[config.mk]
export PLATFORM = asap7
export DESIGN_NAME = prg_loader
export DESIGN_NICKNAME = d
export VERILOG_FILES = /design/src/rtl/prg_loader_pkg.sv /design/src/rtl/prg_loader_bus_mux.sv /design/src/rtl/prg_loader.sv
export SDC_FILE = /design/constraint.sdc
export NUM_CORES = 1
export LEC_CHECK = 0
export ABC_CLOCK_PERIOD_IN_PS = 340
export BUFFER_PORTS_ARGS = -buffer_cell BUFx2_ASAP7_75t_R
export CELL_PAD_IN_SITES_DETAIL_PLACEMENT = 1
export CELL_PAD_IN_SITES_GLOBAL_PLACEMENT = 2
export CORE_ASPECT_RATIO = 1.75
export CORE_MARGIN = 0.75
export CORE_UTILIZATION = 39
export CORNER = BC
export CTS_BUF_LIST = BUFx8_ASAP7_75t_R BUFx16f_ASAP7_75t_R
export DETAILED_ROUTE_END_ITERATION = 8
export MAX_ROUTING_LAYER = M5
export PLACE_DENSITY = 0.83
export SYNTH_ARGS = -nofsm -noshare
export SYNTH_HDL_FRONTEND = slang
export SYNTH_SLANG_ARGS = --single-unit
[constraint.sdc]
# times in ps, capacitances in fF
create_clock -name clk -period 340 [get_ports clk]
set_input_delay 17 -clock clk [delete_from_list [all_inputs] [get_ports clk]]
set_output_delay 17 -clock clk [all_outputs]
set_load 3 [all_outputs]
[src/rtl/prg_loader_pkg.sv]
// -----------------------------------------------------------------------------
// ie_defs: shared definitions for the prg_loader program loader.
//   prg_ld_state_t      - loader FSM state encoding
//   PRG_LD_ERR_*        - 2-bit error codes reported on err_code
//   ld_accepts_bytes()  - states in which the byte stream is accepted
//   ld_frame_open()     - states in which a frame is in flight (idle timer runs)
//   ld_busy()           - states reported on busy
// -----------------------------------------------------------------------------
package ie_defs;

  typedef enum logic [3:0] {
    S_ADDR_LO,
    S_ADDR_HI,
    S_LEN_LO,
    S_LEN_HI,
    S_DATA,
    S_CSUM,
    S_VEC_LO,
    S_VEC_HI,
    S_DONE,
    S_ERR
  } prg_ld_state_t;

  localparam logic [1:0] PRG_LD_ERR_NONE    = 2'd0;
  localparam logic [1:0] PRG_LD_ERR_CSUM    = 2'd1;
  localparam logic [1:0] PRG_LD_ERR_TIMEOUT = 2'd2;

  localparam int unsigned PRG_LD_IDLE_W = 20;

  // Header, payload and checksum states take bytes from the stream.
  function automatic logic ld_accepts_bytes(input prg_ld_state_t s);
    return s inside {S_ADDR_LO, S_ADDR_HI, S_LEN_LO, S_LEN_HI, S_DATA, S_CSUM};
  endfunction

  // A frame is open once its first byte has been taken; S_ADDR_LO is
  // excluded so an idle link never raises a timeout.
  function automatic logic ld_frame_open(input prg_ld_state_t s);
    return s inside {S_ADDR_HI, S_LEN_LO, S_LEN_HI, S_DATA, S_CSUM};
  endfunction

  function automatic logic ld_busy(input prg_ld_state_t s);
    return !(s inside {S_ADDR_LO, S_DONE, S_ERR});
  endfunction

endpackage

[src/rtl/prg_loader_bus_mux.sv]
// -----------------------------------------------------------------------------
// prg_loader_bus_mux: RAM write-port selector.
//   cpu_rst_n            in  : 0 -> loader owns RAM, 1 -> CPU owns RAM
//   ld_addr/wdata/we     in  : loader-side (registered) write port
//   cpu_addr/wdata/we    in  : CPU bus
//   mem_addr/wdata/we    out : RAM write port
// Purely combinational so the CPU sees RAM with no added latency once released.
// -----------------------------------------------------------------------------
module prg_loader_bus_mux (
  input  logic        cpu_rst_n,
  input  logic [15:0] ld_addr,
  input  logic [7:0]  ld_wdata,
  input  logic        ld_we,
  input  logic [15:0] cpu_addr,
  input  logic [7:0]  cpu_wdata,
  input  logic        cpu_we,
  output logic [15:0] mem_addr,
  output logic [7:0]  mem_wdata,
  output logic        mem_we
);

  assign mem_addr  = cpu_rst_n ? cpu_addr  : ld_addr;
  assign mem_wdata = cpu_rst_n ? cpu_wdata : ld_wdata;
  assign mem_we    = cpu_rst_n ? cpu_we    : ld_we;

endmodule

[src/rtl/prg_loader.sv]
// -----------------------------------------------------------------------------
// prg_loader: byte-stream program loader in front of cpu_6502.
//
// Holds the CPU in reset and owns the RAM write port while a frame
//   ADDR_LO ADDR_HI LEN_LO LEN_HI <LEN payload bytes> CSUM
// arrives on a valid/ready byte stream. Payload is written from the load
// address upward (wrapping at 16'hFFFF). The frame is accepted when the 8-bit
// sum of payload bytes plus CSUM is zero; then the CPU is released and the
// RAM port is handed to the CPU bus.
//
// Build option: define PRG_LOADER_VECTOR_EN to also write the load address
// into the reset vector (VEC_ADDR, VEC_ADDR+1) before release.
//
// Parameters:
//   VEC_ADDR        reset-vector low-byte address
//   TIMEOUT_CYCLES  max idle cycles between bytes inside a frame, 0 = none
//
// Ports:
//   clk, rst                  clock, synchronous active-high reset
//   start                     pulse: abort and restart the load
//   in_valid/in_data/in_ready byte stream
//   cpu_addr/wdata/we         CPU bus
//   mem_addr/wdata/we         RAM write port
//   cpu_rst_n                 CPU reset (0 = held)
//   busy, done, err, err_code load status
// -----------------------------------------------------------------------------
module prg_loader
  import ie_defs::*;
#(
  parameter logic [15:0] VEC_ADDR       = 16'hFFFC,
  parameter int unsigned TIMEOUT_CYCLES = 1_000_000
) (
  input  logic        clk,
  input  logic        rst,
  input  logic        start,
  input  logic        in_valid,
  input  logic [7:0]  in_data,
  output logic        in_ready,
  input  logic [15:0] cpu_addr,
  input  logic [7:0]  cpu_wdata,
  input  logic        cpu_we,
  output logic [15:0] mem_addr,
  output logic [7:0]  mem_wdata,
  output logic        mem_we,
  output logic        cpu_rst_n,
  output logic        busy,
  output logic        done,
  output logic        err,
  output logic [1:0]  err_code
);

  localparam logic [PRG_LD_IDLE_W-1:0] IDLE_LIMIT = PRG_LD_IDLE_W'(TIMEOUT_CYCLES);
  localparam logic                     TIMEOUT_EN = (TIMEOUT_CYCLES != 0);

  prg_ld_state_t state, state_next;
  logic [1:0]    err_code_next;

  logic [15:0]   load_addr;   // frame load address, also the vector value
  logic [15:0]   wr_ptr;      // next payload write address
  logic [15:0]   remaining;   // payload bytes still expected
  logic [7:0]    csum;        // running payload sum
  logic [PRG_LD_IDLE_W-1:0] idle_cnt;

  // Loader-side write port, registered so a handshake in cycle N writes in N+1.
  logic [15:0]   ld_addr;
  logic [7:0]    ld_wdata;
  logic          ld_we;

  logic          hs;
  logic          timeout_hit;

  assign in_ready = ld_accepts_bytes(state);
  assign hs       = in_valid & in_ready;
  assign busy     = ld_busy(state);
  assign done     = (state == S_DONE);
  assign err      = (state == S_ERR);

  // Fires on the cycle whose idle increment would reach the limit, so the
  // error state is entered exactly TIMEOUT_CYCLES cycles after the last byte.
  assign timeout_hit = TIMEOUT_EN && ld_frame_open(state) && !hs &&
                       ((idle_cnt + 1'b1) == IDLE_LIMIT);

  // ---------------------------------------------------------------------------
  // Next-state logic
  // ---------------------------------------------------------------------------
  always_comb begin
    // NOTE: every signal written here gets a default first; a path that
    // leaves one unassigned would infer a latch.
    state_next    = state;
    err_code_next = err_code;

    if (start) begin
      state_next    = S_ADDR_LO;
      err_code_next = PRG_LD_ERR_NONE;
    end else if (timeout_hit) begin
      state_next    = S_ERR;
      err_code_next = PRG_LD_ERR_TIMEOUT;
    end else begin
      unique case (state)
        S_ADDR_LO: if (hs) state_next = S_ADDR_HI;
        S_ADDR_HI: if (hs) state_next = S_LEN_LO;
        S_LEN_LO:  if (hs) state_next = S_LEN_HI;
        S_LEN_HI: begin
          if (hs) begin
            // Length is complete only now: LEN_HI is on the bus, LEN_LO is held.
            if ({in_data, remaining[7:0]} == 16'd0) state_next = S_CSUM;
            else                                    state_next = S_DATA;
          end
        end
        S_DATA: begin
          if (hs && remaining == 16'd1) state_next = S_CSUM;
        end
        S_CSUM: begin
          if (hs) begin
            if (8'(csum + in_data) == 8'h00) begin
`ifdef PRG_LOADER_VECTOR_EN
              state_next = S_VEC_LO;
`else
              state_next = S_DONE;
`endif
            end else begin
              state_next    = S_ERR;
              err_code_next = PRG_LD_ERR_CSUM;
            end
          end
        end
        S_VEC_LO: state_next = S_VEC_HI;
        S_VEC_HI: state_next = S_DONE;
        S_DONE:   state_next = S_DONE;
        S_ERR:    state_next = S_ERR;
        default:  state_next = S_ADDR_LO;
      endcase
    end
  end

  // ---------------------------------------------------------------------------
  // State, datapath and loader write port
  // ---------------------------------------------------------------------------
  always_ff @(posedge clk) begin
    // NOTE: sequential state uses non-blocking assignments so every register
    // samples values from before this edge, independent of statement order.
    if (rst) begin
      state     <= S_ADDR_LO;
      err_code  <= PRG_LD_ERR_NONE;
      cpu_rst_n <= 1'b0;
      load_addr <= '0;
      wr_ptr    <= '0;
      remaining <= '0;
      csum      <= '0;
      idle_cnt  <= '0;
      ld_addr   <= '0;
      ld_wdata  <= '0;
      ld_we     <= 1'b0;
    end else begin
      state    <= state_next;
      err_code <= err_code_next;
      ld_we    <= 1'b0;

      // Release lags S_DONE by one cycle so the last loader write has landed
      // before the bus is handed to the CPU.
      cpu_rst_n <= (state == S_DONE) && !start;

      if (start) begin
        load_addr <= '0;
        wr_ptr    <= '0;
        remaining <= '0;
        csum      <= '0;
        idle_cnt  <= '0;
      end else begin
        if (ld_frame_open(state) && !hs) idle_cnt <= idle_cnt + 1'b1;
        else                             idle_cnt <= '0;

        unique case (state)
          S_ADDR_LO: if (hs) load_addr[7:0] <= in_data;
          S_ADDR_HI: begin
            if (hs) begin
              load_addr[15:8] <= in_data;
              wr_ptr          <= {in_data, load_addr[7:0]};
            end
          end
          S_LEN_LO: if (hs) remaining[7:0]  <= in_data;
          S_LEN_HI: if (hs) remaining[15:8] <= in_data;
          S_DATA: begin
            if (hs) begin
              ld_we     <= 1'b1;
              ld_addr   <= wr_ptr;
              ld_wdata  <= in_data;
              wr_ptr    <= wr_ptr + 16'd1;   // wraps 16'hFFFF -> 16'h0000
              remaining <= remaining - 16'd1;
              csum      <= csum + in_data;
            end
          end
          // Vector states are reachable only when PRG_LOADER_VECTOR_EN is
          // defined; otherwise this logic is dead and RAM outside the payload
          // is never touched.
          S_VEC_LO: begin
            ld_we    <= 1'b1;
            ld_addr  <= VEC_ADDR;
            ld_wdata <= load_addr[7:0];
          end
          S_VEC_HI: begin
            ld_we    <= 1'b1;
            ld_addr  <= VEC_ADDR + 16'd1;
            ld_wdata <= load_addr[15:8];
          end
          default: ;
        endcase
      end
    end
  end

  prg_loader_bus_mux u_bus_mux (
    .cpu_rst_n (cpu_rst_n),
    .ld_addr   (ld_addr),
    .ld_wdata  (ld_wdata),
    .ld_we     (ld_we),
    .cpu_addr  (cpu_addr),
    .cpu_wdata (cpu_wdata),
    .cpu_we    (cpu_we),
    .mem_addr  (mem_addr),
    .mem_wdata (mem_wdata),
    .mem_we    (mem_we)
  );

endmodule

# == After elaboration in Yosys (flattened, before gate mapping) ==
# Index checks and enable logic that the tools add are counted.
# totals
reg_bits,108
rom_bits,0
memories,0
latchBits,0
elab_cells,112
out_inout_bits,32
ramBits,0
input_bits,37
# classes
n_bitwise,4
muxes,29
div,0
add_sub_neg,4
shift,0
mul,0
order_cmp,0
n_eq_ne,25
n_reduce_logical,35
# op_table
operator,n
$mux W16,5
$pmux W16 S3,1
$pmux W4 S9,1
$pmux W16 S2,1
$pmux W8 S2,2
$mux W4,7
$pmux W8 S3,1
$add A20 B1 Y20 const B,1
$eq A20 B20 Y1 const B,1
$reduce_and A3 Y1,6
$add A16 B1 Y16 const B,1
$eq A16 B1 Y1 const B,1
$eq A4 B3 Y1 const B,4
$logic_not A16 Y1,1
$mux W8,2
$sub A16 B1 Y16 const B,1
$ne A3 B3 Y1 const B,5
$ne A2 B2 Y1 const B,7
$reduce_and A6 Y1,2
$reduce_bool A2 Y1,5
$add A8 B8 Y8,1
$eq A4 B2 Y1 const B,2
$eq A4 B4 Y1 const B,2
$logic_not A8 Y1,1
17 further kinds,36

# == Depth between registers and ports, before layout ==
# Gate-level depths: netlist (run 1).
# depth
ltp_word,8
depth_mapped,11
depth_no_buf,11

# == Hierarchy ==
# A second synthesis (run 1) with hierarchy kept.
# unflattened
cells_unflattened,760
hier_area_um2,93.152
# modules_own_cells
module,instances,seq_area_each_um2,area_each_um2,cells_per_inst
prg_loader,1,31.493,87.947,705
prg_loader_bus_mux,1,0.000,5.205,55

# == Least setup slack after synthesis (run 1) ==
# No wires, ideal clock.
# synth_path
path_type,reg-to-reg
startpoint,reg idle_cnt[0]
endpoint,reg idle_cnt[19]
path_buffers,0
required_time_ps,325.1
setup_ps,14.9
path_stages_with_launch,9
synth_period_minus_slack_ps,298.1
arrival_ps,283.1
setup_slack_ps,41.9
cell_sequence,DFFHQNx1 -> OR5x1 -> OR3x2 -> OR4x1 -> OR3x2 -> OR3x1 -> OR3x1 -> XOR2x2 -> AND2x4
# synth_via
elab_chain_cells,1
# synth_lines
item,line_no,source
start: declaration,prg_loader.sv:62,logic [PRG_LD_IDLE_W-1:0] idle_cnt;
start signal: assignment,prg_loader.sv:170,if (ld_frame_open(state) && !hs) idle_cnt <= idle_cnt + 1'b1;
$add A20 B1 Y20,prg_loader.sv:170,
# No other way between the ends.
# A chain may end at the register's enable or synchronous reset.

# == Worst setup path in the final report (run 1) ==
# Same ends and word-level chain as after synthesis.

==> flow_summary_export.csv, run 1 <==
group,metric,value,unit
outcome,status,"finished clean",
clocking,ctsResizeCount,0,
clocking,cts.sinks,108,
detailed_routing,drt_first_iter_violations,157,
clocking,cts_root_buf,"BUFx8",
job,maxCapViolCount,0,
synth,synth.ff_latch_count,108,
sta,report.final.slew_viol_count,0,
synth,async_flop_share,0,
critical_path,worstSetupStartpointType,"flip-flop",
synth,netlist_top_cells_area,"DFFHQNx1 34%, NAND2x1 7.4%, AO21x1 5.6%",
critical_path,critical-path-top-delay-family,"simple AND/OR/NAND/NOR gates",
synth,post-synth-top-count-cell,"DFFHQNx1",
detailed_routing,wl,2124,um
critical_path,worst-endpoint-required,377,ps
clocking,cts_hold_buffers,0,
detailed_routing,avgRoutedWirePerCell,2.291,um
cells_and_area,seq_area,31.49,um2
synth,yosys.area.top_type,"DFFHQNx1",
critical_path,path_buf_inv,0,
detailed_routing,total_number_of_vias,6607,
critical_path,critical_path.endpoint_type,"flip-flop",
placed_design,placement.setup.worst_slack,25.60,ps
placed_design,port_buffers,68,
synth,syn_area,92.23,um2
floorplanning,die_x,13.12,um
global_route,globalRoute.totalOverflow,0,
clocking,clockBufferDepth,2,
cells_and_area,area_growth,10.16,%
global_route,vias_in_the_first_global_route,6805,
sta,min_period_over_period,0.9141,
synth,yosys_warnings,1,
floorplanning,row_count,75,
sta,timing.final.ws_setup,29.19,ps
synth,postSynthCellCount,731,
cells_and_area,fillerInstances,1528,
detailed_routing,via_per_inst,7.127,
worst_hold_path,holdCritPathClass,"input pin to flip-flop",
synth,yosysTopAreaCellShare,0.3414,
global_route,grt_pass1_wl,3397,um
sta,finalCriticalPeriod,310.8,ps
floorplanning,placeableCoreArea,235.1,um2
cells_and_area,multi_input_area,54.47,um2
detailed_routing,firstDrtPassIters,4,
placed_design,gp_congestion,0.6278,
critical_path,worstPathCellList,"OR5x1, OR3x2, OR4x1, OR3x2, OR3x1, OR3x1, XOR2x2, AND2x4",
sta,totalNegativeSetupSlack,0,ps
pwr,power_density,8993,mW/mm2
cells_and_area,fin_nets,810,
critical_path,library_cell_contributing_the_largest_single_delay_on_the_critical_path,"DFFHQNx1",
sta,max_freq,3217,MHz
synth,netlist_top_cells_count,"108 x DFFHQNx1, 78 x NAND2x1, 60 x INVx1, 59 x AO21x1, 50 x BUFx2",
sta,max_slew.worst_pin.slew,132.6,ps
detailed_routing,ant_nets,0,
floorplanning,io_pins,69,
synth,postSynthNetCount,769,
sta,fin_worst_skew,3.103,ps
cells_and_area,antennaDiodeCount,0,
global_route,grt_start_max_net_pins,46,
sta,grt_setup_unrepaired,"false",
clocking,clkSlewWorstSetupHoldPaths,16,ps
critical_path,critPathKind,"flip-flop to flip-flop",
synth,synth.lib_cells_used.distinct,36,
floorplanning,initial_utilization,0.3923,
clocking,cts_made_buffers,9,
synth,synthFlopType,"DFFHQNx1",
critical_path,critical_path_peak_fanout,6,
clocking,clock_latency,44,ps
sta,relSlewSlack,0.5855,
clocking,h-tree-depth,3,
clocking,post-cts-setup-buffer-count,0,
pwr,cellLeakagePower,65.01,nW
clocking,cts_tree,"built",
global_route,grtUsageTotal,0.1199,
synth,synth_seq_area_share,0.3414,
floorplanning,full_die_area,286.7,um2
sta,finalHoldWorstSlack,3.284,ps
synth,syn-mean-instance-area,0.1262,um2
sta,hold_violations,0,
critical_path,critical-path-max-stage-delay,49,ps
floorplanning,die_h,21.84,um
cells_and_area,layout-drive-gt1-share,0.3166,
detailed_routing,drt_drc_violations_left,0,
sta,finalSetupViolations,0,
critical_path,worst_ep_arrival_time,347,ps
pwr,peakVddDrop,2.938,mV
placed_design,post-dp-hpwl,1625,um
## logic make-up (layout without fill, tap and decap cells)
logic type,count (synthesis),in the layout,synth area share
flip-flops,108,108,0.3414
XOR/XNOR,17,17,0.02956
buffers and inverters,110,156,0.06797
AO/OA/AOI/OAI,240,240,0.3078
AND/OR/NAND/NOR,252,252,0.2468
adder cells (fa/ha/maj),4,4,0.006481
## metal layers
metal	routed length [um]	GRT usage	part of all wire	vias to the layer above
M6	0	-	0	0
M7	0	-	0	-
M3	1215	0.2224	0.57	229
M4	97	0.01563	0.046	33
M2	753	0.1720	0.35	3675
M5	57	0.02982	0.027	0
M1	-	-	-	2670
## cells in the final DEF (no fill, tap or decap), types with 3 or more instances in the layout
cell	Yosys	routed
AOI221x1	3	3
AND2x2	38	38
AOI21x1	10	10
AO22x1	6	6
AOI211x1	25	25
DFFHQNx1	108	108
OA22x2	6	6
BUFx8	0	9
AND4x1	9	9
BUFx2	50	68
OR5x1	6	6
INVx1	60	60
AO221x1	8	8
OAI21x1	39	39
XOR2x2	5	5
BUFx3	0	11
AND3x1	45	45
NOR2x1	22	22
MAJx2	3	3
OR4x1	10	10
OA21x2	29	29
AO32x1	9	9
AO21x1	59	59
XNOR2x2	12	12
OR2x2	12	12
OR3x1	26	26
NAND2x1	78	78
OA211x2	39	39
INVx2	0	3
AOI22x1	3	3
## registers in the layout, summed over array words and instances (netlist names)
name	cells
idle_cnt	20
ld_addr	16
load_addr	16
remaining	16
wr_ptr	16
csum	8
ld_wdata	8
state	4
err_code	2
cpu_rst_n	1
ld_we	1
## power by group
| group | switching, W | internal, W |
|---|---|---|
| clock network | 0.000176 | 0.000180 |
| logic | 0.0000412 | 0.0000299 |
| registers | 0.00000462 | 0.000483 |
| total | 0.000222 | 0.000692 |
## stage by stage
step                        util  instance area (um2)  power [W]  std cells
after global routing      0.4322                101.6  0.0009352        927
after floorplan                -                92.23  0.0005574        731
final                     0.4322                101.6  0.0009138        927
after global placement    0.4213                99.04  0.0005743        911
after CTS                 0.4322                101.6  0.0009186        927
after detailed placement  0.4213                99.04  0.0005753        911
## final timing paths
path | start | endpoint | slack (ps) | cells after the start
hold / removal | in_data[7] | load_addr[7] | 3 | 2
hold reg to reg | err_code[0] | err_code[0] | 39 | 1
setup / recovery | idle_cnt[0] | idle_cnt[19] | 29 | 8
setup reg to reg | idle_cnt[0] | idle_cnt[19] | 29 | 8
## final cells by class
class | instances | share of cell area
tap | 150 | 0.04305
clock inverter | 5 | 0.003444
timing repair buffer | 80 | 0.05969
sequential | 108 | 0.3099
multi-input combinational | 513 | 0.5361
clock buffer | 11 | 0.02181
inverter | 60 | 0.02597
(Power assumes the default switching activity.)
==> run 2, diff against run 1 <==
- CORE_MARGIN: 0.75 -> 1.2
- CORE_UTILIZATION: 39 -> 25
- PLACE_DENSITY: 0.83 -> 0.59
==> run 2 against run 1 <==
Effect of this change:
- via count grew 0.53%
- power grew 3.1%
- combinational power grew 0.6%
- fmax grew 0.97%
- worst setup slack gained 3.0 ps
- die area grew 64%
- core utilization shrank 15 points
- sequential share of layout area shrank 0.54 points
- routed wire length grew 11%
- critical path type unchanged
- highest routed layer unchanged
==> flow_summary_export.csv, run 2 (synthesis results as in run 1) <==
group,metric,value,unit
outcome,status,"finished clean",
cells_and_area,post_route_utilization,0.2845,
clocking,clock_latency,47,ps
placed_design,gp_congestion,0.5807,
worst_hold_path,holdCritPathClass,"input pin to flip-flop",
detailed_routing,firstDrtPassIters,4,
global_route,grt_start_max_net_pins,51,
sta,hold_violations,0,
floorplanning,io_pins,69,
sta,totalNegativeSetupSlack,0,ps
pwr,power_density,9112,mW/mm2
detailed_routing,drt_drc_violations_left,0,
clocking,h-tree-depth,3,
critical_path,critPathKind,"flip-flop to flip-flop",
sta,report.final.slew_viol_count,0,
placed_design,placed_area,100.2,um2
floorplanning,die_h,27.81,um
detailed_routing,detailroute.wirelength.m3,1280,um
cells_and_area,stdcell_area,103.4,um2
floorplanning,initial_utilization,0.2538,
floorplanning,placeableCoreArea,363.4,um2
cells_and_area,area_growth,12.11,%
global_route,global_route.usage.m3,0.1378,
sta,max_freq,3248,MHz
cells_and_area,most-common-layout-cells,"108 x DFFHQNx1, 78 x NAND2x1, 69 x BUFx2",
global_route,grt_util_m2,0.1248,
sta,relSlewSlack,0.5738,
critical_path,critical_path.endpoint_type,"flip-flop",
clocking,clockBufferDepth,2,
placed_design,post-dp-hpwl,1761,um
clocking,cts.sinks,108,
clocking,cts_tree,"built",
cells_and_area,antennaDiodeCount,0,
detailed_routing,wl,2351,um
critical_path,worst-endpoint-required,378,ps
cells_and_area,finalNonFillerCells,964,
detailed_routing,ant_nets,0,
detailed_routing,total_number_of_vias,6642,
detailed_routing,detailroute.wirelength.m4,107,um
pwr,peakVddDrop,2.547,mV
detailed_routing,via_per_inst,6.890,
clocking,clkSlewWorstSetupHoldPaths,17,ps
cells_and_area,max_flop_register,"idle_cnt",
clocking,cts_root_buf,"BUFx8",
cells_and_area,layout-drive-gt1-share,0.3188,
sta,finalSetupViolations,0,
global_route,grtUsageTotal,0.07920,
floorplanning,full_die_area,470.5,um2
sta,grt_setup_unrepaired,"false",
cells_and_area,fillerInstances,1915,
cells_and_area,number_of_flip_flops_in_the_largest_register,20,
placed_design,placed_cells,947,
detailed_routing,wl_m2,927,um
critical_path,critical_path_peak_fanout,6,
cells_and_area,most_common_cell_after_layout_fill_and_taps_aside,"DFFHQNx1",
sta,finalCriticalPeriod,307.8,ps
clocking,post-cts-setup-buffer-count,0,
global_route,vias_in_the_first_global_route,6379,
pwr,cellLeakagePower,65.42,nW
clocking,cts_made_buffers,9,
pwr,post-layout-total-power,0.0009422,W
global_route,use_m4,0.01509,
detailed_routing,avgRoutedWirePerCell,2.439,um
critical_path,worst_ep_arrival_time,345,ps
sta,max_slew.worst_pin.slew,136.4,ps
global_route,grt_pass1_wl,3556,um
global_route,globalRoute.totalOverflow,0,
job,maxCapViolCount,0,
sta,min_period_over_period,0.9054,
critical_path,worstSetupStartpointType,"flip-flop",
floorplanning,row_count,93,
global_route,grt-busiest-layer,"M3",
floorplanning,die_x,16.92,um
sta,fin_worst_skew,4.649,ps
cells_and_area,fin_nets,811,
detailed_routing,drt_first_iter_violations,90,
placed_design,port_buffers,68,
[run 2: changes by cell type in the layout (fill, tap and decap cells not counted)]
| cell | delta |
|---|---|
| INVx2 | -2 |
| BUFx2 | +1 |
| BUFx3 | -1 |
| BUFx6f | +1 |
| CKINVDCx5p33 | +1 |
| CKINVDCx6p67 | +1 |
| INVx1 | -1 |
| INVx5 | +1 |
[run 2: repair_timing]
| item | 4_1_cts | 5_1_grt |
|---|---|---|
| hold endpoints to repair | 2 | 0 |
| gates resized for setup | 0 | 0 |
| hold buffers | 1 | 0 |
[run 2: path summary, 6_finish.rpt]
kind | slack, ps | to | cells past startpoint | start
worst max-delay path | 32 | idle_cnt[19] | 8 | idle_cnt[0]
worst min-delay path | 3 | load_addr[5] | 2 | in_data[5]
worst min register to register | 40 | err_code[0] | 1 | err_code[0]
worst max register to register | 32 | idle_cnt[19] | 8 | idle_cnt[0]
[run 2: report_power, final]
group          total (W)  internal, W  switching [W]
Sequential      0.000487     0.000482     0.00000464
Combinational  0.0000715    0.0000301      0.0000414
Clock           0.000384     0.000186       0.000198
[run 2: worst max-delay path, cell delays in order, from the launching register on]
cell      delay, ps
DFFHQNx1         49
OR5x1            43
OR3x2            36
OR4x1            38
OR3x2            34
OR3x1            31
OR3x1            27
XOR2x2           27
AND2x4           13
[run 2: layer usage]
metal / share of wire / vias up
M7: 0 / -
M6: 0 / 0
M5: 0.015 / 0
M4: 0.046 / 27
M3: 0.54 / 176
M2: 0.39 / 3767
M1: - / 2672
[run 2: final cells by class]
type,instances,area [um2],share of cell area
Clock buffer,11,2.216,0.02143
Sequential cell,108,31.49,0.3046
Multi-Input combinational cell,513,54.47,0.5268
Timing Repair Buffer,81,6.197,0.05993
Inverter,60,2.639,0.02552
Tap cell,186,5.424,0.05245
Clock inverter,5,0.9623,0.009306
[run 2: per-stage QoR]
step | setup slack [ps] | hold WS (ps)
floorplan | 41.95 | 28.08
global placement | 29.49 | 39.98
detailed placement | 27.92 | 38.76
CTS | 30.79 | 1.020
global route | 23.56 | 1.823
finish | 32.16 | 3.479
==> run 3, diff against run 2 <==
- CORE_UTILIZATION: 25 -> 39
- PLACE_DENSITY: 0.59 -> 0.83
==> run 3 against run 2 <==
Effect of this change:
- global-route usage grew 2.9 points
- sequential share of layout area rose by 0.56 points
- via count is 0.18% higher
- die area fell by 32%
- cell area fell by 1.8%
==> flow_summary_export.csv, run 3 (synthesis results as in run 1) <==
group,metric,value,unit
sta,min_period_over_period,0.9162,
cells_and_area,post_route_utilization,0.4398,
floorplanning,row_count,74,
cells_and_area,most-common-layout-cells,"108 x DFFHQNx1, 78 x NAND2x1, 68 x BUFx2",
detailed_routing,via_per_inst,7.209,
pwr,power_density,9033,mW/mm2
detailed_routing,wl,2142,um
cells_and_area,seq_area,31.49,um2
sta,grt_setup_unrepaired,"false",
cells_and_area,antennaDiodeCount,0,
sta,finalHoldWorstSlack,2.783,ps
clocking,cts_made_buffers,9,
outcome,status,"finished clean",
detailed_routing,drt_drc_violations_left,0,
detailed_routing,firstDrtPassIters,4,
global_route,vias_in_the_first_global_route,6704,
worst_hold_path,holdCritPathClass,"input pin to flip-flop",
sta,max_slew.worst_pin.slew,158.6,ps
sta,relSlewSlack,0.5045,
clocking,clockBufferDepth,2,
floorplanning,initial_utilization,0.3995,
placed_design,port_buffers,68,
job,maxCapViolCount,0,
clocking,ctsResizeCount,0,
pwr,peakVddDrop,2.643,mV
global_route,globalRoute.totalOverflow,0,
pwr,cellLeakagePower,65.07,nW
cells_and_area,stdcell_area,101.5,um2
cells_and_area,fillerInstances,1539,
clocking,clkSlewWorstSetupHoldPaths,16,ps
global_route,grt_start_max_net_pins,46,
floorplanning,die_h,22.74,um
critical_path,critical-path-max-stage-delay,50,ps
detailed_routing,avgRoutedWirePerCell,2.321,um
sta,hold_violations,0,
cells_and_area,area_growth,10.09,%
floorplanning,die_x,14.02,um
critical_path,critical_path_peak_fanout,6,
critical_path,worstSetupStartpointType,"flip-flop",
placed_design,post-dp-hpwl,1620,um
clocking,clock_latency,45,ps
clocking,h-tree-depth,3,
critical_path,worst-endpoint-required,376,ps
cells_and_area,multi_input_area,54.47,um2
sta,totalNegativeSetupSlack,0,ps
cells_and_area,most_common_cell_after_layout_fill_and_taps_aside,"DFFHQNx1",
sta,fin_worst_skew,5.103,ps
floorplanning,io_pins,69,
sta,finalSetupViolations,0,
placed_design,gp_congestion,0.6260,
placed_design,placed_area,98.95,um2
clocking,cts.sinks,108,
cells_and_area,max_flop_register,"idle_cnt",
critical_path,worstPathCellList,"OR5x1, OR3x2, OR4x1, OR3x2, OR3x1, OR3x1, XOR2x2, AND2x4",
global_route,grt_pass1_wl,3404,um
floorplanning,placeableCoreArea,230.9,um2
clocking,cts_tree,"built",
sta,max_freq,3210,MHz
critical_path,worst_ep_arrival_time,347,ps
sta,finalCriticalPeriod,311.5,ps
detailed_routing,total_number_of_vias,6654,
clocking,post-cts-setup-buffer-count,0,
clocking,cts_hold_buffers,0,
global_route,grtUsageTotal,0.1084,
floorplanning,full_die_area,318.9,um2
sta,report.final.slew_viol_count,0,
cells_and_area,layout-drive-gt1-share,0.3161,
clocking,cts_root_buf,"BUFx8",
critical_path,library_cell_contributing_the_largest_single_delay_on_the_critical_path,"DFFHQNx1",
detailed_routing,drt_first_iter_violations,122,
detailed_routing,ant_nets,0,
cells_and_area,fin_nets,809,
critical_path,critical_path.endpoint_type,"flip-flop",
critical_path,critPathKind,"flip-flop to flip-flop",
cells_and_area,number_of_flip_flops_in_the_largest_register,20,
[run 3: changes by cell type in the layout (fill, tap and decap cells not counted), sizes merged]
| cell | previous run | this run |
|---|---|---|
| INV | 63 | 62 |
| CKINVDC | 2 | 0 |
[run 3: final timing paths]
check               from            end  slack [ps]  cells after the start
min reg2reg  err_code[0]    err_code[0]          37                      1
max          idle_cnt[0]   idle_cnt[19]          29                      8
min           in_data[7]  load_addr[15]           3                      2
max reg2reg  idle_cnt[0]   idle_cnt[19]          29                      8
[run 3: area by class of cell]
| type | instances | area share |
|---|---|---|
| inverters | 60 | 0.02599 |
| well taps | 148 | 0.04250 |
| multi-input cells | 513 | 0.5365 |
| clock buffers | 13 | 0.02384 |
| repair buffers | 79 | 0.05945 |
| clock inverters | 2 | 0.001580 |
| flip-flops and latches | 108 | 0.3102 |
[run 3: stage by stage]
stage	worst slack, ps	power [W]	std cells
4_1_cts	30.32	0.0009210	923
3_5_place_dp	26.26	0.0005754	908
6_report	28.50	0.0009172	923
5_1_grt	21.79	0.0009374	923
3_3_place_gp	33.18	0.0005745	908
2_1_floorplan	41.95	0.0005574	731
[run 3: critical path, delay by kind of cell (launching register included)]
| family | cells | cell delay (ps) |
|---|---|---|
| XOR/XNOR | 1 | 26 |
| flip-flops | 1 | 50 |
| AND/OR/NAND/NOR | 7 | 224 |
[run 3: report_power, final]
part	internal, W	total, W	switching (W)
clock	0.000189	0.000359	0.000170
combinational	0.0000300	0.0000724	0.0000423
sequential	0.000483	0.000486	0.00000360
[run 3: routing by layer]
layer | global-route usage | part of all wire | vias to the layer above | wire length, um
M7 | - | 0 | - | 0
M6 | - | 0 | 0 | 0
M5 | 0.02273 | 0.025 | 0 | 53
M4 | 0.01898 | 0.053 | 36 | 114
M3 | 0.1970 | 0.55 | 259 | 1188
M2 | 0.1594 | 0.37 | 3692 | 786
M1 | - | - | 2667 | -
